`src/rtl/lift_disp_pkg.sv`:
```
// -----------------------------------------------------------------------------
// lift_disp_pkg
//   Shared definitions for the lift 7-segment producer path: display code
//   values understood by the segment decoder, direction encodings, digit
//   count and small helpers that map lift status onto display codes.
// -----------------------------------------------------------------------------
package lift_disp_pkg;

    // Display codes consumed by the code-to-segment decoder
    localparam logic [3:0] C_DOWN0      = 4'd0;
    localparam logic [3:0] C_DOWN1      = 4'd1;
    localparam logic [3:0] C_UP0        = 4'd2;
    localparam logic [3:0] C_UP1        = 4'd3;
    localparam logic [3:0] C_FLOOR_BASE = 4'd4;
    localparam logic [3:0] C_ALARM      = 4'd9;
    localparam logic [3:0] C_OFF        = 4'd10;

    // Direction encodings from the lift controller (2'b11 behaves as idle)
    localparam logic [1:0] DIR_IDLE = 2'b00;
    localparam logic [1:0] DIR_UP   = 2'b01;
    localparam logic [1:0] DIR_DOWN = 2'b10;

    localparam int         NUM_DIGITS = 4;
    localparam logic [2:0] MAX_FLOOR  = 3'd4;
    localparam int         IDX_W      = $clog2(NUM_DIGITS);

    typedef logic [IDX_W-1:0] digit_idx_t;

    // One registered display sample: code for the decoder plus anodes
    typedef struct packed {
        logic [3:0]            code;
        logic [NUM_DIGITS-1:0] an;
    } disp_out_t;

    // True only for the two directions that animate
    function automatic logic dir_moving(input logic [1:0] d);
        return (d == DIR_UP) || (d == DIR_DOWN);
    endfunction

    // Floor digit; out-of-range floors blank the digit
    function automatic logic [3:0] floor_code(input logic [2:0] fl);
        if (fl <= MAX_FLOOR)
            return C_FLOOR_BASE + {1'b0, fl};
        else
            return C_OFF;
    endfunction

    // Direction digit: arrow frame selected by the animation bit
    function automatic logic [3:0] dir_code(input logic [1:0] d, input logic frame);
        case (d)
            DIR_UP:   return frame ? C_UP1 : C_UP0;
            DIR_DOWN: return frame ? C_DOWN1 : C_DOWN0;
            default:  return C_OFF;
        endcase
    endfunction

    // Active-low one-hot anode for the selected digit
    function automatic logic [NUM_DIGITS-1:0] anode_sel(input digit_idx_t idx);
        return ~(NUM_DIGITS'(1) << idx);
    endfunction

endpackage

```
`src/rtl/tick_divider.sv`:
```
// -----------------------------------------------------------------------------
// tick_divider
//   Free-running modulo-DIV counter with enable and synchronous clear.
//   tick_o is high for the single cycle in which the counter wraps from
//   DIV-1 back to 0. A clear in the same cycle suppresses the tick and
//   restarts the count at 0.
//
//   Ports
//     clk    : clock
//     rst_n  : asynchronous active-low reset (counter -> 0)
//     en_i   : count enable
//     clr_i  : synchronous clear, wins over enable and wrap
//     tick_o : wrap strobe (combinational from count, enable and clear)
// -----------------------------------------------------------------------------
module tick_divider #(
    parameter int DIV = 4
) (
    input  logic clk,
    input  logic rst_n,
    input  logic en_i,
    input  logic clr_i,
    output logic tick_o
);

    localparam int              CW   = (DIV > 1) ? $clog2(DIV) : 1;
    localparam logic [CW-1:0]   LAST = CW'(DIV - 1);

    logic [CW-1:0] cnt_q, cnt_d;

    always_comb begin
        tick_o = en_i & ~clr_i & (cnt_q == LAST);
        cnt_d  = cnt_q;
        if (clr_i)
            cnt_d = '0;
        else if (en_i)
            cnt_d = (cnt_q == LAST) ? '0 : cnt_q + 1'b1;
    end

    always_ff @(posedge clk or negedge rst_n) begin
        if (!rst_n)
            cnt_q <= '0;
        else
            cnt_q <= cnt_d;
    end

endmodule

```
`src/rtl/lift_disp_encoder.sv`:
```
// -----------------------------------------------------------------------------
// lift_disp_encoder
//   Producer side of the lift 4-digit 7-segment display. Scans the digits,
//   one at a time, and registers the display code for the selected digit
//   together with its active-low anode.
//     digit 0 : floor (floor+4, blank when floor > 4)
//     digit 1 : direction arrow, two-frame animation
//     digit 2,3 : blank
//   An active alarm overrides every digit with a blinking alarm symbol while
//   the anodes keep scanning. enable=0 blanks the display but leaves every
//   counter running so re-enabling picks up mid-scan.
//
//   Ports
//     clk    : system clock
//     rst_n  : asynchronous active-low reset
//     enable : 1 = display on, 0 = all anodes off
//     floor  : current floor, legal 0..4
//     dir    : 00 idle, 01 up, 10 down, 11 idle
//     alarm  : alarm level
//     code   : registered display code to the segment decoder
//     an     : registered digit anodes, active-low
// -----------------------------------------------------------------------------
module lift_disp_encoder
    import lift_disp_pkg::*;
#(
    parameter int SCAN_DIV  = 100000,
    parameter int ANIM_DIV  = 25000000,
    parameter int BLINK_DIV = 50000000
) (
    input  logic                  clk,
    input  logic                  rst_n,
    input  logic                  enable,
    input  logic [2:0]            floor,
    input  logic [1:0]            dir,
    input  logic                  alarm,
    output logic [3:0]            code,
    output logic [NUM_DIGITS-1:0] an
);

    // ------------------------------------------------------------------
    // State
    // ------------------------------------------------------------------
    digit_idx_t idx_q, idx_d;
    logic [1:0] dir_q;              // previous dir, for change detection
    logic       alarm_q;            // previous alarm, for rise detection
    logic       frame_q, frame_d;   // arrow animation frame
    logic       phase_q, phase_d;   // alarm blink phase (1 = blanked)
    disp_out_t  out_q, out_d;

    logic scan_tick, anim_tick, blink_tick;
    logic anim_en, anim_clr;
    logic blink_en, blink_clr;
    logic dir_chg, alarm_rise;

    // ------------------------------------------------------------------
    // Prescalers
    // ------------------------------------------------------------------
    tick_divider #(.DIV(SCAN_DIV)) u_scan_div (
        .clk    (clk),
        .rst_n  (rst_n),
        .en_i   (1'b1),
        .clr_i  (1'b0),
        .tick_o (scan_tick)
    );

    // Any dir change restarts the animation; idle parks it at zero.
    assign dir_chg  = (dir != dir_q);
    assign anim_en  = dir_moving(dir);
    assign anim_clr = dir_chg | ~anim_en;

    tick_divider #(.DIV(ANIM_DIV)) u_anim_div (
        .clk    (clk),
        .rst_n  (rst_n),
        .en_i   (anim_en),
        .clr_i  (anim_clr),
        .tick_o (anim_tick)
    );

    // A fresh alarm always starts on the visible phase.
    assign alarm_rise = alarm & ~alarm_q;
    assign blink_en   = alarm;
    assign blink_clr  = alarm_rise | ~alarm;

    tick_divider #(.DIV(BLINK_DIV)) u_blink_div (
        .clk    (clk),
        .rst_n  (rst_n),
        .en_i   (blink_en),
        .clr_i  (blink_clr),
        .tick_o (blink_tick)
    );

    // ------------------------------------------------------------------
    // Next-state for index, frame and phase
    // ------------------------------------------------------------------
    always_comb begin
        idx_d   = scan_tick ? idx_q + 1'b1 : idx_q;
        frame_d = anim_clr  ? 1'b0 : (anim_tick  ? ~frame_q : frame_q);
        phase_d = blink_clr ? 1'b0 : (blink_tick ? ~phase_q : phase_q);
    end

    // ------------------------------------------------------------------
    // Output sample. Frame and phase use their next values so the output
    // reflects a dir change / alarm rise on the same edge and each frame or
    // blink half lasts exactly DIV samples. The digit shown is the current
    // index, giving one cycle of latency from index to outputs.
    // ------------------------------------------------------------------
    always_comb begin
        out_d.code = C_OFF;
        out_d.an   = '1;
        if (enable) begin
            out_d.an = anode_sel(idx_q);
            if (alarm) begin
                out_d.code = phase_d ? C_OFF : C_ALARM;
            end else begin
                case (idx_q)
                    digit_idx_t'(0): out_d.code = floor_code(floor);
                    digit_idx_t'(1): out_d.code = dir_code(dir, frame_d);
                    default:         out_d.code = C_OFF;
                endcase
            end
        end
    end

    // ------------------------------------------------------------------
    // Registers
    // ------------------------------------------------------------------
    always_ff @(posedge clk or negedge rst_n) begin
        if (!rst_n) begin
            idx_q   <= '0;
            dir_q   <= DIR_IDLE;
            alarm_q <= 1'b0;
            frame_q <= 1'b0;
            phase_q <= 1'b0;
            out_q   <= '{code: C_OFF, an: '1};
        end else begin
            idx_q   <= idx_d;
            dir_q   <= dir;
            alarm_q <= alarm;
            frame_q <= frame_d;
            phase_q <= phase_d;
            out_q   <= out_d;
        end
    end

    assign code = out_q.code;
    assign an   = out_q.an;

endmodule
```
`config.mk`:
```
export PLATFORM = ihp-sg13g2
export DESIGN_NAME = lift_disp_encoder
export DESIGN_NICKNAME = d
export VERILOG_FILES = /design/src/rtl/lift_disp_pkg.sv /design/src/rtl/tick_divider.sv /design/src/rtl/lift_disp_encoder.sv
export SDC_FILE = /design/constraint.sdc
export NUM_CORES = 1
export LEC_CHECK = 0
export BUFFER_PORTS_ARGS = -buffer_cell sg13g2_buf_2
export CAP_MARGIN = 30
export CORE_MARGIN = 20
export CORE_UTILIZATION = 55
export DETAILED_ROUTE_END_ITERATION = 12
export GPL_TIMING_DRIVEN = 0
export PLACE_DENSITY = 0.78
export SLEW_MARGIN = 20
export SYNTH_ARGS = -nofsm -noshare
export SYNTH_HDL_FRONTEND = slang
export SYNTH_HIERARCHICAL = 1
export SYNTH_SLANG_ARGS = --single-unit
```
`constraint.sdc`:
```
create_clock -name clk -period 1.4 [get_ports clk]
set_clock_uncertainty 0.05 [all_clocks]
set_input_delay 0 -clock clk [delete_from_list [all_inputs] [get_ports clk]]
set_output_delay 0 -clock clk [all_outputs]
set_load 0.05 [all_outputs]
```
==> summary.txt, run 1 <==
CTS
  – Clock Tree Root: buf_4
  – Sink Count: 83
  – Clk Latency, worst-skew pair: 330 ps
  – Reg clk slew, reported paths: 40 ps
  – Depth of the CTS H-tree: 4
  – CTS tree: done
  – Bufs on Longest Clock Path: 2
  – Total CTS buffers: 17

Synth
  – Commonest register cell after synthesis: dfrbpq_1
  – Cell variety after synth: 36
  – Syn_area_per_cell: 16.9 sq um
  – Syn Inst Count: 462
  – Synth warnings: 6
  – Mapped Area: 7800 sq um
  – Synth Register Bits: 83
  – Sequential area share after synthesis: 0.521

Worst setup path
  – WP data arrival: 1650 ps
  – Crit Path Class: register to register
  – Cell family with most CP delay: simple AND/OR/NAND/NOR gates
  – WP data required: 1560 ps
  – Start point of the critical path: u_anim_div/cnt_q[24]
  – Crit path buf inv count: 7
  – Reg-to-reg setup timing slack: -90 ps
  – Top cell by count, worst path: buf_1
  – Crit. path cell count: 12
  – Critical R2R Launch: u_anim_div/cnt_q[24]
  – Startpoint types: register
  – Worst path cell trace: nor2b_1, nand3_1, or4_1, buf_1, buf_1, buf_1, buf_1, buf_1, buf_1, buf_1, nand3b_1, a21oi_1
  – R2R depth: 12
  – Crit end category: register
  – CP max stage delay: 250 ps
  – CP endpoint: u_anim_div/cnt_q[6]
  – Critical-path top delay cell: or4_1
  – Crit-path max FO: 2
  – Reg2reg end: u_anim_div/cnt_q[6]

Final layout
  – Final Util: 0.706
  – Synth-to-Final Area Change: 21.6%
  – Fin cells: 600
  – Fillers: 573
  – Layout Nets: 598
  – Number of diodes: 0
  – Share of cells above drive strength 1: 0.183

Die
  – Rows: 30
  – Total die area: 25300 sq um
  – Die H: 159 um
  – Initial Utilization: 0.580
  – Die Wd: 159 um
  – Core box area: 13400 sq um
  – IO Count: 17
  – Well Taps: 0

Global route
  – Vias in the first global route: 3608
  – Initial antenna violation count: 0
  – Largest net degree at the start of global routing: 17
  – GR Overflow Total: 0
  – First-pass GRT wire length: 21.7 mm
  – Total track usage: 0.0720

Place
  – Routability cong.: 0.506
  – Pre-CTS setup slack: -323 ps
  – Port bufs: 16
  – DP Cell Count: 504
  – DP HPWL: 9.21 mm

STA
  – Period utilization: 1.07
  – Final hold vios: 0
  – Hold_ws: 44.2 ps
  – Relative slew slack: 0.885
  – RSZ-0062 raised after global routing: true
  – Slew of the pin with the lowest slew margin: 289 ps
  – Final setup viols: 2
  – Post-route minimum period: 1490 ps
  – Max-fanout violation count: 1
  – Final-report max-slew violation count: 0
  – F_max: 670 MHz
  – Worst Slack Setup Final: -92.5 ps

Routing
  – Vias: 3758
  – WL final: 14.3 mm
  – Drc violations: 0
  – Drt pass-1 iters: 4
  – Via density: 6.26
  – Iter 0 DRT Violations: 220
  – Antenna Nets Post-Route: 0
  – Routed wire per std cell: 23.8 um

Run
  – Max cap viols: 0

Pwr
  – Gate power share: 0.034
  – Sw Ratio: 0.151
  – NetSw: 745 uW
  – Lkg Pwr: 308 nW
  – Sequential share of power: 0.657
  – Int Power: 4.18 mW
  – Power share of the clock group: 0.309
  – Peak supply drop: 8.15 mV
  – Pwr dens: 519 nW/um^2

Outcome
  – Run status: complete, but fails checks
  – Violated checks: max-fanout violations, negative setup slack

Hold path
  – Hold Path Class: primary input to register
-- per-stage QoR --
stage / total power, mW / area [sq um] / TNS, ps
after floorplan: 3.32 / 7820 / 0
after global routing: 5.04 / 9490 / -916
final: 4.92 / 9490 / -154
after CTS: 4.92 / 9120 / -11.7
after global placement: 3.38 / 7960 / -886
after detailed placement: 3.40 / 8140 / -2100
-- sequential cells by signal (all words and copies together), names as in the netlist --
| register | flops |
|---|---|
| u_blink_div/cnt_q | 26 |
| u_anim_div/cnt_q | 25 |
| u_scan_div/cnt_q | 17 |
| an | 4 |
| code | 4 |
| dir_q | 2 |
| idx_q | 2 |
| alarm_q | 1 |
| frame_q | 1 |
| phase_q | 1 |
-- cell families after synthesis --
| group | synth area share |
|---|---|
| other | 0.00186 |
| XOR/XNOR | 0.106 |
| AND/OR/NAND/NOR | 0.299 |
| buffers and inverters | 0.0349 |
| AO/OA/AOI/OAI | 0.0369 |
| flip-flops | 0.521 |
-- how the worst min path moves through the flow --
stage	endpoint	slack (ps)	start	cells past startpoint
6_report	u_anim_div/cnt_q[0]	40	dir[0]	5
5_1_grt	u_anim_div/cnt_q[0]	50	dir[0]	5
4_1_cts	u_anim_div/cnt_q[0]	8	dir[1]	5
3_5_place_dp	dir_q[1]	50	dir[1]	1
3_3_place_gp	dir_q[1]	50	dir[1]	1
2_1_floorplan	alarm_q	-20	alarm	0
-- worst min-delay path, cell delays in order --
cell     delay [ps]
buf_2            70
nor2b_2          70
or2_2           140
xnor2_1          90
nor2_1           30
-- layer usage --
layer / GRT usage / routed length (um) / vias to the layer above
Metal4: 0.00107 / 718 / 2
Metal2: 0.197 / 7940 / 1743
Metal3: 0.102 / 5570 / 116
Metal5: 0 / 25 / -
Metal1: - / - / 1897
-- synth_stat cells, drive strengths merged, types with 4 or more instances --
library cell,count,area (sq um)
o21ai,5,45.4
nand2b,8,78.0
dfrbpq,83,4070
buf,15,131
nand3,23,209
xor2,31,450
or4,4,58.1
xnor2,26,377
nor4,15,185
nand4,28,305
and3,5,63.5
a21oi,14,132
or2,7,70.8
a22oi,5,54.2
and2,6,54.4
nand3b,7,88.9
nand2,32,232
and4,4,58.1
inv,26,142
nor3,22,243
nor2,80,581
nor2b,7,70.8
-- cells in the final DEF (no fill, tap or decap), drive strengths merged --
cell type and count:
xnor2 26, tielo 1, nand3b 7, dlygate4sd3 14, nand2 32, nand3 23, tiehi 3, and3 5
dfrbpq 83, nand4 28, a221oi 3, nor2b 7, a22oi 5, nor2 80, xor2 31, a21o 1
buf 124, or2 7, or3 3, o21ai 5, or4 4, a21oi 14, and4 4, inv 39
nor3 22, and2 6, nand2b 8, nor4 15
-- power by group through the flow --
| stage | combinational (mW) | clock, mW | sequential [mW] |
|---|---|---|---|
| floorplan | 0.0566 | 0 | 3.27 |
| finish | 0.167 | 1.52 | 3.23 |
| detailed placement | 0.134 | 0 | 3.26 |
| global route | 0.180 | 1.63 | 3.23 |
| global placement | 0.118 | 0 | 3.27 |
| CTS | 0.162 | 1.53 | 3.23 |
-- cell type report --
type	count	area, sq um	share of cell area
tie cells	4	29.0	0.00306
plain buffers	13	118	0.0124
clock inverters	13	70.8	0.00746
multi-input cells	336	3610	0.381
inverters	26	142	0.0149
repair buffers	108	1020	0.108
flip-flops and latches	83	4100	0.432
clock buffers	17	392	0.0413
-- timing repair --
item	4_1_cts	5_1_grt
hold buffers	14	0
hold endpoints to repair	17	0
setup buffers	23	32
gates resized for setup	21	34
endpoints found under the setup margin	25	31
pin swaps	22	31
Power figures use the tool's default switching activity.
==> run 2: changes to the inputs <==
--- a/config.mk
+++ b/config.mk
@@ -11,7 +11,7 @@
 export CORE_UTILIZATION = 55
 export DETAILED_ROUTE_END_ITERATION = 12
 export GPL_TIMING_DRIVEN = 0
-export PLACE_DENSITY = 0.78
+export PLACE_DENSITY = 0.75
 export SLEW_MARGIN = 20
 export SYNTH_ARGS = -nofsm -noshare
 export SYNTH_HDL_FRONTEND = slang
==> constraint.sdc (replaced) <==
create_clock -name clk -period 1.8 [get_ports clk]
set_clock_uncertainty 0.05 [all_clocks]
set_input_delay 0 -clock clk [delete_from_list [all_inputs] [get_ports clk]]
set_output_delay 0 -clock clk [all_outputs]
set_load 0.05 [all_outputs]
==> run 2 against run 1 <==
  * The run ends with max-fanout violations unresolved
  * Clock power down 22%
  * First-iteration DRC count fell by 12%
  * Critical path type is now primary input to register
  * Power is 23% lower
  * Combinational power down 29%
  * Sequential power fell by 22%
  * Sequential cell count unchanged
  * Register-to-register slack better by 250 ps
  * Global-route usage decreased by 0.27 points
  * Setup slack better by 220 ps
  * Final cell count is 9.0% lower
==> summary.txt, run 2 (synthesis results as in run 1) <==
Die
  – Die H: 159 um
  – Initial Utilization: 0.580
  – Well Taps: 0
  – IO Count: 17
  – Rows: 30
  – Die Wd: 159 um
  – Total die area: 25300 sq um
  – Core box area: 13400 sq um

Final layout
  – Most common cell after layout, fill and taps aside: dfrbpq_1
  – Fillers: 653
  – Layout Nets: 544
  – Final Util: 0.652
  – Synth-to-Final Area Change: 12.3%
  – Fin cells: 546
  – Final Instance Area: 8770 sq um
  – Top flop regs: u_blink_div/cnt_q x26, u_anim_div/cnt_q x25, u_scan_div/cnt_q x17
  – Max reg flops: 26
  – Share of cells above drive strength 1: 0.101
  – Most frequent cells in the layout: 83 x dfrbpq_1, 80 x nor2_1, 39 x inv_1
  – Top reg by flops: u_blink_div/cnt_q
  – Reg area: 4070 sq um
  – Area occupied by multi-input gates: 3450 sq um
  – Number of diodes: 0

STA
  – Max-fanout violation count: 1
  – F_max: 600 MHz
  – Worst Slack Setup Final: 132 ps
  – Final setup viols: 0
  – Final-report max-slew violation count: 0
  – Period utilization: 0.927
  – RSZ-0062 raised after global routing: false
  – Relative slew slack: 0.828
  – Slew of the pin with the lowest slew margin: 432 ps
  – Post-route minimum period: 1670 ps
  – Hold_ws: 19.8 ps
  – Post-Route Setup TNS: 0 ps
  – Final hold vios: 0

CTS
  – Clk Latency, worst-skew pair: 330 ps
  – Reg clk slew, reported paths: 40 ps
  – Clock Tree Root: buf_4
  – Sink Count: 83
  – Bufs on Longest Clock Path: 2
  – Depth of the CTS H-tree: 4
  – Total CTS buffers: 17
  – CTS tree: done

Routing
  – Iter 0 DRT Violations: 194
  – Vias: 3441
  – Routed wire per std cell: 22.7 um
  – Drt pass-1 iters: 5
  – WL final: 12.4 mm
  – Via density: 6.30
  – Antenna Nets Post-Route: 0
  – Drc violations: 0

Place
  – Area after DPL: 8140 sq um
  – Pre-CTS setup slack: 133 ps
  – Port bufs: 16
  – DP HPWL: 8.99 mm
  – Routability cong.: 0.497
  – DP Cell Count: 505

Pwr
  – Pwr dens: 434 nW/um^2
  – Peak supply drop: 10.7 mV
  – Lkg Pwr: 335 nW
  – Overall Power: 3.81 mW

Global route
  – Total track usage: 0.0692
  – First-pass GRT wire length: 20.7 mm
  – Initial antenna violation count: 0
  – GR Overflow Total: 0
  – Vias in the first global route: 3485
  – Largest net degree at the start of global routing: 17

Worst setup path
  – CP max stage delay: 360 ps
  – Startpoint types: primary input
  – Crit Path Class: primary input to register
  – Crit-path max FO: 8
  – Critical-path top delay cell: dlygate4sd3_1
  – Crit end category: register
  – Worst path cell trace: dlygate4sd3_1, buf_2, buf_1, buf_1, inv_1, nor3_2, nand4_1, nor2_1, xnor2_1, o21ai_1, nor2_1
  – WP data required: 1970 ps
  – WP data arrival: 1830 ps

Hold path
  – Hold Path Class: primary input to async pin

Outcome
  – Violated checks: max-fanout violations
  – Run status: complete, but fails checks

Run
  – Max cap viols: 0
==> run 2: changes by cell type in the layout (fill, tap and decap cells not counted), moves of 4 or more <==
| cell | delta |
|---|---|
| nor4_1 | +9 |
| dfrbpq_2 | -19 |
| nor2_2 | -5 |
| buf_1 | -35 |
| dlygate4sd3_1 | -6 |
| nor3_1 | +4 |
| nor4_2 | -9 |
| nor2_1 | +5 |
| nor3_2 | -4 |
| buf_2 | -8 |
| dfrbpq_1 | +19 |
==> run 2: final timing paths <==
path | startpoint | endpoint | slack, ps | cells past startpoint
min reg2reg | u_scan_div/cnt_q[16] | u_scan_div/cnt_q[16] | 270 | 2
min in group clk | dir[1] | dir_q[1] | 100 | 2
max reg2reg | u_blink_div/cnt_q[2] | code[1] | 160 | 7
min | rst_n | u_blink_div/cnt_q[9] | 20 | 2
max | alarm | code[1] | 130 | 11
max in group asynchronous | rst_n | u_blink_div/cnt_q[8] | 1120 | 4
==> run 2: layer usage <==
metal   routed length, um  GRT usage  part of all wire
Metal2               6350      0.179              0.51
Metal3               5540      0.107              0.45
Metal4                526          0             0.042
Metal5                  0          0                 0
==> run 2: report_power, final <==
group | total (mW) | switching [mW] | internal [mW]
Clock | 1.18 | 0.488 | 0.692
Combinational | 0.118 | 0.0779 | 0.0404
Sequential | 2.51 | 0.00574 | 2.50
Total | 3.81 | 0.572 | 3.24
==> run 2: cell type report <==
class / count / area share
Tie cell: 4 / 0.00331
Multi-Input combinational cell: 336 / 0.394
Inverter: 26 / 0.0161
Sequential cell: 83 / 0.464
Timing Repair Buffer: 52 / 0.0555
Clock inverter: 13 / 0.00807
Clock buffer: 17 / 0.0447
Buffer: 15 / 0.0149
==> run 2: worst max-delay path, delay by kind of cell <==
kind,cells,cell delay [ps]
buffers and inverters,5,930
and+or+nand+nor,4,650
AOI/OAI and AO/OA,1,160
xor gates and xnor gates,1,110
==> run 2: timing repair <==
| item | in CTS | in global routing |
|---|---|---|
| setup buffers | 0 | 3 |
| endpoints found under the setup margin | 0 | 2 |
| hold buffers | 8 | 0 |
| hold endpoints to repair | 15 | 0 |
| gates resized for setup | 0 | 0 |
==> run 3: changes to the inputs <==
--- a/config.mk
+++ b/config.mk
@@ -5,7 +5,7 @@
 export SDC_FILE = /design/constraint.sdc
 export NUM_CORES = 1
 export LEC_CHECK = 0
-export BUFFER_PORTS_ARGS = -buffer_cell sg13g2_buf_2
+export BUFFER_PORTS_ARGS = -buffer_cell sg13g2_buf_4
 export CAP_MARGIN = 30
 export CORE_MARGIN = 20
 export CORE_UTILIZATION = 55
==> run 3 against run 2 <==
  * The run still ends with max-fanout violations unresolved
  * Wire length up 2.4%
  * Non-clock buffer count increased by 3
  * Die area is the same
  * First-iteration DRC count shrank 8.8%
  * Final cell count is 0.55% higher
  * Critical path depth unchanged
  * Design area up 1.6%
  * Register-to-register slack better by 30 ps
  * Combinational power is 6% higher
  * Fmax grew 0.63%
  * Global-route usage about the same
  * Worst hold slack improved by 81 ps
==> summary.txt, run 3 (synthesis results as in run 1) <==
Place
  – DP HPWL: 9.27 mm
  – Area after DPL: 8220 sq um
  – Port bufs: 16
  – Routability cong.: 0.499
  – DP Cell Count: 503

Worst setup path
  – Startpoint types: primary input
  – Crit-path max FO: 8
  – Crit Path Class: primary input to register
  – WP data arrival: 1810 ps
  – WP data required: 1950 ps
  – Crit end category: register

Final layout
  – Max reg flops: 26
  – Synth-to-Final Area Change: 14.1%
  – Most frequent cells in the layout: 83 x dfrbpq_1, 80 x nor2_1, 39 x inv_1, 39 x buf_1, 32 x nand2_1
  – Fin cells: 549
  – Most common cell after layout, fill and taps aside: dfrbpq_1
  – Top reg by flops: u_blink_div/cnt_q
  – Layout Nets: 547
  – Share of cells above drive strength 1: 0.104
  – Number of diodes: 0
  – Final Util: 0.662
  – Top flop regs: u_blink_div/cnt_q x26, u_anim_div/cnt_q x25, u_scan_div/cnt_q x17
  – Final Instance Area: 8900 sq um

Routing
  – WL final: 12.7 mm
  – Metal3 wire len: 5.48 mm
  – Metal2 wire length: 6.92 mm
  – Antenna Nets Post-Route: 0
  – Metal4 Wirelength: 312 um
  – Vias: 3533
  – Routed wire per std cell: 23.2 um
  – Drt pass-1 iters: 4
  – Drc violations: 0
  – Via density: 6.44
  – Iter 0 DRT Violations: 177

Pwr
  – Pwr dens: 428 nW/um^2
  – Lkg Pwr: 330 nW
  – Peak supply drop: 3.46 mV

CTS
  – Clk Latency, worst-skew pair: 340 ps
  – Clock Tree Root: buf_4
  – CTS tree: done
  – Depth of the CTS H-tree: 4
  – Bufs on Longest Clock Path: 2
  – Total CTS buffers: 17
  – Reg clk slew, reported paths: 30 ps
  – Sink Count: 83

Outcome
  – Run status: complete, but fails checks
  – Violated checks: max-fanout violations

Global route
  – Vias in the first global route: 3432
  – First-pass GRT wire length: 20.6 mm
  – Largest net degree at the start of global routing: 17
  – Initial antenna violation count: 0
  – GR Overflow Total: 0
  – Total track usage: 0.0691

Die
  – Die Wd: 159 um
  – Die H: 159 um
  – Well Taps: 0
  – Initial Utilization: 0.580
  – Rows: 30
  – Core box area: 13400 sq um
  – Total die area: 25300 sq um
  – IO Count: 17

Hold path
  – Hold Path Class: primary input to register

STA
  – Final hold vios: 0
  – Relative slew slack: 0.820
  – Hold_ws: 100 ps
  – Max-fanout violation count: 1
  – Final setup viols: 0
  – Final-report max-slew violation count: 0
  – Period utilization: 0.921
  – Post-Route Setup TNS: 0 ps
  – Post-route minimum period: 1660 ps
  – Slew of the pin with the lowest slew margin: 452 ps
  – F_max: 603 MHz

Run
  – Max cap viols: 0
[run 3: cell types whose count changed in the layout (fill, tap and decap cells not counted), sizes merged]
cell         delta
dlygate4sd3     +1
buf             +2
[run 3: what timing repair did]
action / 4_1_cts / 5_1_grt
endpoints found under the hold margin: 20 / 0
setup endpoints to repair: 0 / 2
resized for setup: 0 / 1
hold buffers: 9 / 0
setup buffers: 0 / 7
[run 3: path summary, 6_finish.rpt]
path | from | endpoint | slack, ps | cells past startpoint
worst min-delay path | dir[1] | dir_q[1] | 100 | 2
worst max-delay path | alarm | code[1] | 140 | 11
max in group asynchronous | rst_n | u_blink_div/cnt_q[24] | 760 | 5
min in group asynchronous | rst_n | u_scan_div/cnt_q[4] | 360 | 3
worst min register to register | u_blink_div/cnt_q[25] | u_blink_div/cnt_q[25] | 270 | 2
worst max register to register | dir_q[1] | u_anim_div/cnt_q[20] | 190 | 10
[run 3: per-stage QoR]
step | power [mW] | worst slack [ps]
after detailed placement | 2.65 | 90.6
after global placement | 2.64 | 143
after global routing | 3.91 | -3.05
after floorplan | 2.59 | 404
final | 3.81 | 143
after CTS | 3.83 | 68.4
[run 3: layout make-up]
cell class	count	area, sq um
Multi-Input combinational cell	336	3460
Fill cell	641	4540
Buffer	15	131
Clock buffer	17	392
Sequential cell	83	4070
Tie cell	4	29.0
Clock inverter	13	70.8
Inverter	26	142
Timing Repair Buffer	55	611
[run 3: routing by layer]
layer	share of wire	global-route usage
Metal3	0.43	0.105
Metal4	0.025	0
Metal5	0	0
Metal2	0.54	0.181
[run 3: worst max-delay path, cell delays in order]
cell and delay, ps:
dlygate4sd3_1 360, buf_4 110, buf_1 100, buf_1 180
inv_1 150, nor3_2 220, nand4_1 220, nor2_1 130
xnor2_1 130, o21ai_1 120, nor2_1 90
[run 3: where the power goes]
group / internal, mW / switching, mW
Clock: 0.692 / 0.484
Sequential: 2.50 / 0.00603
Combinational: 0.0470 / 0.0783
Total: 3.24 / 0.568
